<file path="config.mk">
export PLATFORM = ihp-sg13g2
export DESIGN_NAME = biquad8_coeff_loader
export DESIGN_NICKNAME = d
export VERILOG_FILES = /design/src/rtl/biquad8_pkg.sv /design/src/rtl/biquad8_coeff_loader.sv
export SDC_FILE = /design/constraint.sdc
export NUM_CORES = 1
export LEC_CHECK = 0
export BUFFER_PORTS_ARGS = -buffer_cell sg13g2_buf_2
export CAP_MARGIN = 15
export CORE_MARGIN = 17
export CORE_UTILIZATION = 53
export CTS_BUF_LIST = sg13g2_buf_2 sg13g2_buf_4 sg13g2_buf_8
export DETAILED_ROUTE_END_ITERATION = 10
export PLACE_DENSITY = 0.82
export RECOVER_POWER = 100
export SLEW_MARGIN = 20
export SYNTH_ARGS = -nofsm -noshare
export SYNTH_HDL_FRONTEND = slang
export SYNTH_SLANG_ARGS = --single-unit
export TNS_END_PERCENT = 20
</file>
<file path="constraint.sdc">
create_clock -name clk -period 0.9 [get_ports clk]
set_clock_uncertainty 0.1 [all_clocks]
set_input_delay 0.045 -clock clk [delete_from_list [all_inputs] [get_ports clk]]
set_output_delay 0.045 -clock clk [all_outputs]
set_load 0.01 [all_outputs]
</file>
<file path="src/rtl/biquad8_pkg.sv">
// biquad8_pkg: shared constants and the coefficient-sequencer state type for the
// biquad8 incremental stage.
package biquad8_pkg;

    localparam int BIQUAD8_CBITS  = 18;
    localparam int BIQUAD8_NCOEFF = 2;

    typedef enum logic [1:0] {
        IDLE   = 2'd0,
        LOAD   = 2'd1,
        UPDATE = 2'd2
    } coeff_state_t;

endpackage

</file>
<file path="src/rtl/biquad8_coeff_loader.sv">
// biquad8_coeff_loader: host shadow bank, burst snapshot and serial coefficient sequencer.
// Option: define BIQUAD8_COEFF_AUTO_UPDATE_EN so a write to the last index also requests a burst.
module biquad8_coeff_loader
    import biquad8_pkg::*;
#(
    parameter int NCOEFF = BIQUAD8_NCOEFF,
    parameter int CBITS  = BIQUAD8_CBITS,
    parameter int ABITS  = (NCOEFF > 1) ? $clog2(NCOEFF) : 1
) (
    input  logic             clk,
    input  logic             rst_n,
    input  logic             wr_i,
    input  logic [ABITS-1:0] wr_addr_i,
    input  logic [CBITS-1:0] wr_dat_i,
    input  logic             update_req_i,
    output logic             busy_o,
    output logic             done_o,
    output logic             coeff_wr_o,
    output logic [CBITS-1:0] coeff_dat_o,
    output logic             coeff_update_o
);

    logic [CBITS-1:0] r_bank [NCOEFF];
    logic [CBITS-1:0] r_snap [NCOEFF];
    logic [CBITS-1:0] w_fwd  [NCOEFF];
    coeff_state_t     r_state;
    logic [ABITS-1:0] r_k;
    logic             r_pending;
    logic             w_req;
    logic             r_busy;
    logic             r_done;
    logic             r_wr;
    logic             r_upd;
    logic [CBITS-1:0] r_dat;

    // Snapshot source: a same-cycle host write wins over the stored shadow word.
    always_comb begin
        for (int i = 0; i < NCOEFF; i++) begin
            w_fwd[i] = (wr_i && (wr_addr_i == ABITS'(i))) ? wr_dat_i : r_bank[i];
        end
    end

`ifdef BIQUAD8_COEFF_AUTO_UPDATE_EN
    assign w_req = update_req_i || (wr_i && (wr_addr_i == ABITS'(NCOEFF - 1)));
`else
    assign w_req = update_req_i;
`endif

    always_ff @(posedge clk) begin
        if (!rst_n) begin
            for (int i = 0; i < NCOEFF; i++) begin
                r_bank[i] <= '0;
            end
        end else begin
            for (int i = 0; i < NCOEFF; i++) begin
                if (wr_i && (wr_addr_i == ABITS'(i))) begin
                    r_bank[i] <= wr_dat_i;
                end
            end
        end
    end

    // Data trails each strobe by one cycle because the consumer registers its strobe once.
    always_ff @(posedge clk) begin
        if (!rst_n) begin
            r_state   <= IDLE;
            r_k       <= '0;
            r_pending <= 1'b0;
            r_busy    <= 1'b0;
            r_done    <= 1'b0;
            r_wr      <= 1'b0;
            r_upd     <= 1'b0;
            r_dat     <= '0;
        end else begin
            r_dat  <= '0;
            r_wr   <= 1'b0;
            r_upd  <= 1'b0;
            r_done <= 1'b0;
            case (r_state)
                IDLE: begin
                    if (w_req) begin
                        for (int i = 0; i < NCOEFF; i++) begin
                            r_snap[i] <= w_fwd[i];
                        end
                        r_k     <= '0;
                        r_state <= LOAD;
                        r_wr    <= 1'b1;
                        r_busy  <= 1'b1;
                    end
                end
                LOAD: begin
                    if (w_req) begin
                        r_pending <= 1'b1;
                    end
                    r_dat <= r_snap[r_k];
                    if (r_k == ABITS'(NCOEFF - 1)) begin
                        r_state <= UPDATE;
                        r_upd   <= 1'b1;
                        r_done  <= 1'b1;
                    end else begin
                        r_k  <= r_k + 1'b1;
                        r_wr <= 1'b1;
                    end
                end
                UPDATE: begin
                    // A request landing in this cycle chains like an earlier pending one.
                    if (r_pending || w_req) begin
                        for (int i = 0; i < NCOEFF; i++) begin
                            r_snap[i] <= w_fwd[i];
                        end
                        r_k       <= '0;
                        r_pending <= 1'b0;
                        r_state   <= LOAD;
                        r_wr      <= 1'b1;
                    end else begin
                        r_state <= IDLE;
                        r_busy  <= 1'b0;
                    end
                end
                default: begin
                    r_state <= IDLE;
                    r_busy  <= 1'b0;
                end
            endcase
        end
    end

    assign busy_o         = r_busy;
    assign done_o         = r_done;
    assign coeff_wr_o     = r_wr;
    assign coeff_dat_o    = r_dat;
    assign coeff_update_o = r_upd;

endmodule

</file>
; ---- Word-level counts from Yosys, hierarchy flattened
; Memories as Yosys holds them, arrays and structs flattened. A register that Yosys moved wholly into a read port is not among the register bits.
; Cells that the tools add are included.
[classes]
bitwise_logic = 6
addsub = 1
n_div = 0
n_mul = 0
magnitude_cmp = 0
n_reduce_logical = 12
muxes = 36
n_shift = 0
eq_ne = 7
[ops]
columns = op, n
row1 = $mux W18, 6
row2 = $mux W1, 23
row3 = $ne A2 B2 Y1 const B, 5
row4 = $pmux W1 S3, 3
row5 = $reduce_and A3 Y1, 3
row6 = $pmux W2 S3, 1
row7 = $mux W2, 2
row8 = $or A1 B1 Y1, 4
row9 = $reduce_and A2 Y1, 2
row10 = $reduce_bool A3 Y1, 1
row11 = $eq A2 B1 Y1 const B, 1
row12 = $eq A2 B2 Y1 const B, 1
row13 = $logic_and A1 B1 Y1, 2
row14 = $logic_not A2 Y1, 1
row15 = $not A1 Y1, 2
row16 = $pmux W1 S2, 1
row17 = $reduce_bool A2 Y1, 1
row18 = $add A1 B1 Y1 const B, 1
row19 = $logic_not A1 Y1, 1
row20 = $logic_or A1 B1 Y1, 1
[totals]
out_inout_bits = 22
ramBits = 72
reg_bits = 7
elab_cells = 70
n_memories = 2
in_bits = 23
romBits = 0
latch_bits = 0
[mem_list]
columns = memory, words, width, rd, rd_ports_with_merged_regs, wr, line
row1 = r_bank, 2, 18, 2, 0, 2, biquad8_coeff_loader.sv:23  ; logic [CBITS-1:0] r_bank [NCOEFF];
row2 = r_snap, 2, 18, 1, 1, 2, biquad8_coeff_loader.sv:24  ; logic [CBITS-1:0] r_snap [NCOEFF];

; ---- Logic depth before layout (Yosys ltp)
; Gate-level depths: netlist of run 1.
[logic_depth]
depth_word = 6
mapped_depth = 5
ltp_nobuf = 3

; ---- Worst setup path before layout of run 1
; Ideal clock, no wire load.
[synth_timing]
kind = register to register
from = register r_state[0]
to = register r_dat[10] (netlist: coeff_dat_o[10]) (read register of r_snap)
stages_incl_launch_ff = 6
setup_slack_ps = -66
period_less_slack_ps = 966
path_buffers = 2
arrival_time_ps = 750
cell_sequence = dfrbpq_1 -> nand3b_1 -> buf_2 -> nor2_2 -> buf_8 -> a21o_1
[synth_between]
elab_chain_len = 3
[synth_lines]
columns = item, line
row1 = "start, declared", biquad8_coeff_loader.sv:26  ; coeff_state_t r_state;
row2 = "start signal, assigned", biquad8_coeff_loader.sv:66  ; r_state <= IDLE;
row3 = "start signal, assigned", biquad8_coeff_loader.sv:86  ; r_state <= LOAD;
row4 = "start signal, assigned", biquad8_coeff_loader.sv:97  ; r_state <= UPDATE;
row5 = $eq A2 B1 Y1, biquad8_coeff_loader.sv:79  ; case (r_state)
row6 = $reduce_and A2 Y1 (no source line), n/a
row7 = $logic_not A1 Y1 (no source line), n/a
row8 = "end, declared", biquad8_coeff_loader.sv:34  ; logic [CBITS-1:0] r_dat;
; No other way between the ends.
; A chain may end at the register's enable or synchronous reset.

==> results.json, run 1 <==
{
  "area_growth_pct": 33.5,
  "clock_path_buffers": 2,
  "slew_viol_final": 0,
  "arrival_ns": 1.12,
  "layout_setup_ws_ns": -0.101,
  "layoutNonFillerInstCount": 527,
  "clk_pin_slew_ns": 0.04,
  "grt_pass1_vias": 2831,
  "yosys_warnings": 1,
  "synth_top_area_cell": "dfrbpq_1",
  "cts_tree": "built",
  "setup_violations": 56,
  "required_ns": 1.02,
  "via_count": 2659,
  "yosys_register_bits": 97,
  "min-delay-start": "rst_n",
  "drive_gt1_share_pct": 17.3,
  "dp_hpwl_um": 8090,
  "grt_usage_pct": 7.17,
  "wl_metal3_um": 4750,
  "violations": "max-fanout violations, negative setup slack",
  "die-area_mm2": 0.0230,
  "placed_cells": 464,
  "reg2reg_from": "r_state[1]",
  "num_rows": 30,
  "die_x_um": 152,
  "clock-sinks": 97,
  "num_antenna_cells": 0,
  "drv_fanout": 1,
  "wl_metal2_um": 6920,
  "synth_area_leaders": "dfrbpq_1, mux2_1, and2_1, a21o_1, nor3_1",
  "tightestPinTransition_ns": 0.194,
  "synth.avg_cell_area_um2": 24.2,
  "wl_metal4_um": 267,
  "synthCells": 304,
  "die_h_um": 152,
  "gp_congestion": 0.485,
  "grt_first_pass_wirelength_um": 18500,
  "ioPinCount": 45,
  "cts_buffers": 17,
  "crit_start": "r_state[1]",
  "synth_top_area_share_pct": 64.7,
  "grt_overflow_total": 0,
  "min_period_ns": 1.00,
  "drt_iter0_markers": 121,
  "grt_start_max_net_pins": 17,
  "holdCritPathClass": "input pin to flop",
  "final_common_cell": "tiehi",
  "status": "finished, violations left",
  "worstSetupPathType": "flop to flop",
  "fp.coreArea_mm2": 0.0133,
  "r2r_setup_slack_ns": -0.10,
  "rsz0062_at_grt": "true",
  "total_power_mw": 9.88,
  "crit_fanout": 7,
  "avgViaCountPerCell": 5.05,
  "final_cell_mix": "tiehi, dfrbpq_1, mux2_1, buf_2",
  "yosysUniqueCellTypes": 21,
  "first_pass_iters": 4,
  "syn_area_mm2": 0.00734,
  "fin_nets": 537,
  "p_per_area_mw_per_mm2": 1010,
  "crit_path_end_kind": "flop",
  "io_buffers": 44,
  "finalCritPeriodShare_pct": 111,
  "p_leak_nw": 300,
  "wirelength_um": 11900,
  "clockRootBuffer": "buf_4",
  "htreeDepth": 4,
  "n_tap_cell": 0,
  "fillers": 506,
  "start_util_pct": 55.3,
  "antenna_found_initial": 0,
  "post-route-drc-count": 0,
  "wire_per_inst_um": 22.6,
  "seq_area_frac_synth_pct": 64.7,
  "start_kind": "flop",
  "max_freq_mhz": 999,
  "final_hold_viol_count": 0,
  "maxSlewHeadroom_pct": 92.3,
  "antenna_left": 0,
  "clkLatencyLatePin_ns": 0.34,
  "irDropWorstVdd_mv": 8.12,
  "drv_cap": 0
}
[area by class of cell]
cell class / instances / area [µm²] / area share (%)
repair buffers: 114 / 1450 / 14.8
tie cells: 97 / 704 / 7.18
clock inverters: 15 / 81.6 / 0.833
flip-flops and latches: 97 / 4760 / 48.5
inverters: 21 / 114 / 1.17
clock buffers: 17 / 392 / 4.00
multi-input cells: 166 / 2310 / 23.5
[repair_timing]
action | in CTS | in global routing
endpoints found under the setup margin | 56 | 80
setup buffers | 5 | 3
resized for setup | 19 | 3
pin swaps | 4 | 6
hold buffers | 20 | 4
endpoints found under the hold margin | 76 | 10
[state kept, by name (all words and copies together), names as in the netlist]
signal / cells
r_state: 2
coeff_update_o: 1
r_snap: 36
r_bank: 36
r_k: 1
busy_o: 1
coeff_wr_o: 1
coeff_dat_o: 18
r_pending: 1
[worst max-delay path, cell delays in order, from the launching register on]
cell and delay, ns:
dfrbpq_2 0.20, a21oi_2 0.06, nor3_2 0.14, buf_2 0.14
buf_8 0.09, mux2_1 0.16
[layer usage]
metal   part of all wire (%)  global-route usage (%)
Metal2                    58                    19.6
Metal3                    40                    10.2
Metal4                   2.2                   0.138
Metal5                     0                       0
[cells in the mapped netlist]
master	count
buf_4	3
buf_8	5
nand2b_1	1
nor2b_1	3
nor3_2	1
buf_2	2
o21ai_1	4
buf_1	9
nor2_1	4
and2_1	36
nand3b_1	1
a21o_1	18
nand2_1	2
dfrbpq_1	97
inv_1	21
mux2_1	72
or2_1	2
a21oi_1	3
tiehi	1
nor2_2	1
nor3_1	18
[stage by stage]
| step | setup TNS, ns | utilization (%) | hold slack, ns | instance area [µm²] | setup WS (ns) |
|---|---|---|---|---|---|
| 2_1_floorplan | -1.39 | - | 0.0474 | 8100 | -0.0394 |
| 3_3_place_gp | -3.45 | 65.5 | 0.174 | 8700 | -0.0934 |
| 3_5_place_dp | -3.75 | 65.5 | 0.173 | 8700 | -0.0955 |
| 4_1_cts | -3.43 | 73.3 | 0.0200 | 9740 | -0.0833 |
| 5_1_grt | -6.54 | 73.8 | 0.0259 | 9810 | -0.142 |
| 6_report | -4.37 | 73.8 | 0.0398 | 9810 | -0.101 |
[worst paths after layout]
path	to	depth (start not counted)
max	r_snap[1][2]	5
min	r_state[1]	5
max reg2reg	r_snap[1][2]	5
min reg2reg	coeff_dat_o[10]	1
[kinds of logic after synthesis]
| group | share of synthesized area, % |
|---|---|
| DFF | 64.7 |
| muxes | 17.8 |
| and+or+nand+nor | 8.55 |
| buffers and inverters | 4.89 |
| AOI/OAI and AO/OA | 3.98 |
| other | 0.0988 |
[where the power goes]
part / total (mW) / switching, mW / internal [mW]
clock: 2.46 / 1.07 / 1.39
sequential: 6.52 / 0.129 / 6.39
combinational: 0.902 / 0.379 / 0.523
(Power assumes the default switching activity.)
==> run 2, diff against run 1 <==
--- a/config.mk
+++ b/config.mk
@@ -11,7 +11,7 @@
 export CORE_UTILIZATION = 53
 export CTS_BUF_LIST = sg13g2_buf_2 sg13g2_buf_4 sg13g2_buf_8
 export DETAILED_ROUTE_END_ITERATION = 10
-export PLACE_DENSITY = 0.82
+export PLACE_DENSITY = 0.87
 export RECOVER_POWER = 100
 export SLEW_MARGIN = 20
 export SYNTH_ARGS = -nofsm -noshare
==> results.json, run 2 (same netlist as run 1, synthesis figures left out) <==
{
  "status": "finished, violations left",
  "violations": "max-fanout violations, negative setup slack",
  "dp_hpwl_um": 8140,
  "avgViaCountPerCell": 5.38,
  "final_hold_viol_count": 0,
  "crit_path_end_kind": "flop",
  "wl_metal3_um": 5250,
  "cts_buffers": 17,
  "start_util_pct": 55.3,
  "min_period_ns": 1.05,
  "layoutNonFillerInstCount": 524,
  "clkLatencyLatePin_ns": 0.34,
  "wl_metal4_um": 890,
  "reg2reg_from": "r_state[1]",
  "hold_ws_ns": 0.0424,
  "crit_fanout": 4,
  "drt_iter0_markers": 111,
  "layout_setup_ws_ns": -0.149,
  "area_growth_pct": 36.3,
  "clk_pin_slew_ns": 0.04,
  "grt_usage_pct": 7.63,
  "min-delay-start": "wr_i",
  "irDropWorstVdd_mv": 13.3,
  "wire_per_inst_um": 26.8,
  "wirelength_um": 14000,
  "r2r_end": "coeff_dat_o[12]",
  "gp_congestion": 0.482,
  "antenna_found_initial": 0,
  "final_common_cell": "tiehi",
  "min_to": "r_bank[0][16]",
  "antenna_left": 0,
  "grt_overflow_total": 0,
  "cts_tree": "built",
  "n_tap_cell": 0,
  "die_h_um": 152,
  "clock_path_buffers": 2,
  "drive_gt1_share_pct": 18.1,
  "grt_pass1_vias": 2819,
  "worstSetupPathType": "flop to flop",
  "min_delay_path_depth": 4,
  "io_buffers": 44,
  "path_cells": "nand3b_1, buf_2, buf_8, buf_16, nor3_2, a21o_1",
  "final_cell_mix": "tiehi, dfrbpq_1, mux2_1, buf_1",
  "num_rows": 30,
  "tightestPinTransition_ns": 0.213,
  "required_ns": 1.01,
  "htreeDepth": 4,
  "via_count": 2821,
  "die-area_mm2": 0.0230,
  "grt_first_pass_wirelength_um": 19500,
  "setup_violations": 58,
  "ioPinCount": 45,
  "clock-sinks": 97,
  "grt_start_max_net_pins": 17,
  "num_antenna_cells": 0,
  "slew_viol_final": 0,
  "reg2reg_depth": 6,
  "start_kind": "flop",
  "p_per_area_mw_per_mm2": 1000,
  "die_x_um": 152,
  "r2r_setup_slack_ns": -0.15,
  "rsz0062_at_grt": "true",
  "p_leak_nw": 297,
  "holdCritPathClass": "input pin to flop",
  "placed_cells": 460,
  "fp.coreArea_mm2": 0.0133,
  "first_pass_iters": 4,
  "crit_slowest_cell": "dfrbpq_2",
  "max_freq_mhz": 953,
  "drv_cap": 0,
  "wl_metal2_um": 7870,
  "max_stage_delay_ns": 0.20,
  "post-route-drc-count": 0,
  "drv_fanout": 1,
  "fin_nets": 534,
  "clockRootBuffer": "buf_4",
  "maxSlewHeadroom_pct": 91.5,
  "finalCritPeriodShare_pct": 117,
  "arrival_ns": 1.16
}
[run 2: cell types whose count changed in the layout (fill, tap and decap cells not counted), moves of 3 or more]
cell,previous run,this run
buf_4,7,3
nor3_1,8,2
buf_16,4,11
buf_2,38,33
buf_1,34,37
nor3_2,11,17
[run 2: critical path, delay by kind of cell, from the launching register on]
family,cells,cell delay (ns)
compound gates,1,0.11
buf+inv,3,0.28
flops,1,0.20
simple gates,2,0.23
[run 2: area by class of cell]
class,count,area (µm²)
repair buffers,111,1600
flip-flops and latches,97,4760
multi-input cells,166,2360
inverters,21,114
clock inverters,15,81.6
fillers,466,3270
tie cells,97,704
clock buffers,17,392
[run 2: worst max path at each step]
stage               start               to  slack [ns]  depth (start not counted)
5_1_grt        r_state[1]  coeff_dat_o[12]       -0.18                          6
4_1_cts        r_state[1]   coeff_dat_o[1]       -0.12                          5
2_1_floorplan   r_pending    r_snap[0][11]       -0.04                          5
3_3_place_gp    r_pending     r_snap[0][9]       -0.09                          4
3_5_place_dp   r_state[1]     r_snap[0][6]       -0.13                          5
6_report       r_state[1]  coeff_dat_o[12]       -0.15                          6
[run 2: per-stage QoR]
stage | util (%) | area (µm²) | power, mW | setup slack [ns] | setup TNS (ns)
floorplan | - | 8100 | 7.08 | -0.0394 | -1.39
global placement | 64.6 | 8570 | 7.26 | -0.0875 | -3.53
detailed placement | 64.6 | 8570 | 7.31 | -0.127 | -5.01
CTS | 73.3 | 9740 | 9.92 | -0.123 | -4.25
global route | 75.4 | 10000 | 10.4 | -0.180 | -7.15
finish | 75.4 | 10000 | 10.0 | -0.149 | -5.67
[run 2: repair_timing]
action,in CTS,in global routing
hold buffers,21,0
gates cloned,0,0
setup buffers,5,6
pin swaps,4,10
endpoints found under the hold margin,77,0
endpoints found under the setup margin,57,59
resized for setup,25,29
[run 2: where the power goes]
part           internal, mW  total (mW)  switching [mW]
registers              6.39        6.53           0.142
logic                 0.572        1.00           0.432
clock network          1.39        2.50            1.10
[run 2: metal layers]
metal   share of wire [%]  track usage (%)
Metal5               0.10                0
Metal4                6.3            0.197
Metal3                 37             10.3
Metal2                 56             21.5
==> run 3, diff against run 2 <==
==> constraint.sdc (replaced) <==
create_clock -name clk -period 0.9 [get_ports clk]
set_clock_uncertainty 0.1 [all_clocks]
set_input_delay 0.045 -clock clk [delete_from_list [all_inputs] [get_ports clk]]
set_output_delay 0.045 -clock clk [all_outputs]
set_load 0.1 [all_outputs]
==> results.json, run 3 (same netlist as run 1, synthesis figures left out) <==
{
  "antenna_found_initial": 0,
  "p_leak_nw": 303,
  "crit_slowest_cell": "dfrbpq_2",
  "cpMostUsedCell": "buf_8",
  "clkLatencyLatePin_ns": 0.33,
  "total_power_mw": 10.2,
  "worstSetupPathType": "flop to flop",
  "drv_cap": 0,
  "avgViaCountPerCell": 5.62,
  "wl_metal4_um": 893,
  "area_growth_pct": 34.4,
  "placed_cells": 462,
  "irDropWorstVdd_mv": 10.2,
  "ioPinCount": 45,
  "wire_per_inst_um": 28.0,
  "violations": "max-fanout violations, negative setup slack",
  "final_hold_viol_count": 0,
  "fp.coreArea_mm2": 0.0133,
  "grt_pass1_vias": 2908,
  "die-area_mm2": 0.0230,
  "arrival_ns": 1.20,
  "slew_viol_final": 0,
  "num_rows": 30,
  "clock-sinks": 97,
  "maxSlewHeadroom_pct": 91.1,
  "crit_fanout": 4,
  "first_pass_iters": 4,
  "top_layer": "Metal5",
  "grt_usage_pct": 7.72,
  "crit_path_end_kind": "flop",
  "grt_start_max_net_pins": 17,
  "layoutNonFillerInstCount": 524,
  "required_ns": 1.01,
  "io_buffers": 44,
  "post-route-drc-count": 0,
  "clock_path_buffers": 2,
  "cts_buffers": 17,
  "cts_tree": "built",
  "start_kind": "flop",
  "rsz0062_at_grt": "true",
  "max_stage_delay_ns": 0.20,
  "status": "finished, violations left",
  "path_cells": "nand3b_1, buf_2, nor2_2, buf_8, buf_8, a21o_1",
  "dp_hpwl_um": 8600,
  "layout_setup_ws_ns": -0.186,
  "seq_area_mm2": 0.00476,
  "holdCritPathClass": "input pin to flop",
  "n_tap_cell": 0,
  "dpl_cell_area_mm2": 0.00864,
  "htreeDepth": 4,
  "tightestPinTransition_ns": 0.223,
  "wl_metal3_um": 5370,
  "clockRootBuffer": "buf_4",
  "wl_metal2_um": 8370,
  "fin_util_pct": 74.3,
  "fin_nets": 534,
  "p_per_area_mw_per_mm2": 1030,
  "r2r_setup_slack_ns": -0.19,
  "antenna_left": 0,
  "fillers": 481,
  "grt_first_pass_wirelength_um": 20000,
  "multi_input_area_mm2": 0.00230,
  "die_x_um": 152,
  "min_period_ns": 1.09,
  "max_freq_mhz": 921,
  "drive_gt1_share_pct": 19.1,
  "num_antenna_cells": 0,
  "drv_fanout": 1,
  "final_cell_mix": "tiehi, dfrbpq_1, mux2_1, inv_1, and2_1",
  "clk_pin_slew_ns": 0.04,
  "drt_iter0_markers": 270,
  "final_area_mm2": 0.00987,
  "via_count": 2943,
  "final_common_cell": "tiehi",
  "setup_violations": 59,
  "grt_overflow_total": 0,
  "start_util_pct": 55.3,
  "die_h_um": 152,
  "gp_congestion": 0.478,
  "wirelength_um": 14600,
  "finalCritPeriodShare_pct": 121
}
## run 3: cell count changes in the layout (fill, tap and decap cells not counted), moves of 2 or more
| cell | delta |
|---|---|
| buf_1 | -14 |
| buf_16 | -7 |
| buf_2 | +2 |
| buf_4 | +14 |
| buf_8 | +5 |
| nor3_1 | +8 |
| nor3_2 | -8 |
## run 3: what timing repair did
action / CTS / global route
setup buffers: 7 / 3
hold buffers: 21 / 0
gates resized for setup: 14 / 33
setup endpoints to repair: 59 / 76
hold endpoints to repair: 76 / 0
pin swaps: 6 / 5
## run 3: critical path, delay by kind of cell (launching register included)
kind	cells	cell delay, ns
AOI/OAI and AO/OA	1	0.12
buffers and inverters	3	0.31
DFF	1	0.20
and+or+nand+nor	2	0.23
## run 3: path summary, 6_finish.rpt
kind                 from              to  cells after the start
max reg2reg    r_state[1]  coeff_dat_o[0]                      6
max            r_state[1]  coeff_dat_o[0]                      6
min                 rst_n   r_bank[0][25]                      4
min reg2reg  r_snap[1][9]  coeff_dat_o[9]                      1
## run 3: routing by layer
metal | track usage, % | vias up
Metal5 | 0 | -
Metal4 | 0.552 | 2
Metal2 | 22.1 | 1397
Metal3 | 9.87 | 114
Metal1 | - | 1430
## run 3: cell type report
type | instances | share of cell area, %
sequential | 97 | 48.2
multi-input combinational | 166 | 23.3
timing repair buffer | 111 | 15.4
tie | 97 | 7.13
clock buffer | 17 | 3.97
inverter | 21 | 1.16
clock inverter | 15 | 0.827
## run 3: per-stage QoR
| stage | setup slack (ns) | setup TNS (ns) | hold WS, ns |
|---|---|---|---|
| floorplan | -0.0580 | -1.95 | 0.0474 |
| global placement | -0.0743 | -2.80 | 0.189 |
| detailed placement | -0.126 | -5.85 | 0.186 |
| CTS | -0.124 | -5.32 | -0.0143 |
| global route | -0.225 | -8.16 | 0.0545 |
| finish | -0.186 | -6.54 | 0.0667 |
## run 3: power breakdown
part           total (mW)  switching [mW]  internal [mW]
logic                1.11           0.569          0.540
registers            6.55           0.164           6.39
clock network        2.49            1.10           1.39
total                10.2            1.83           8.32
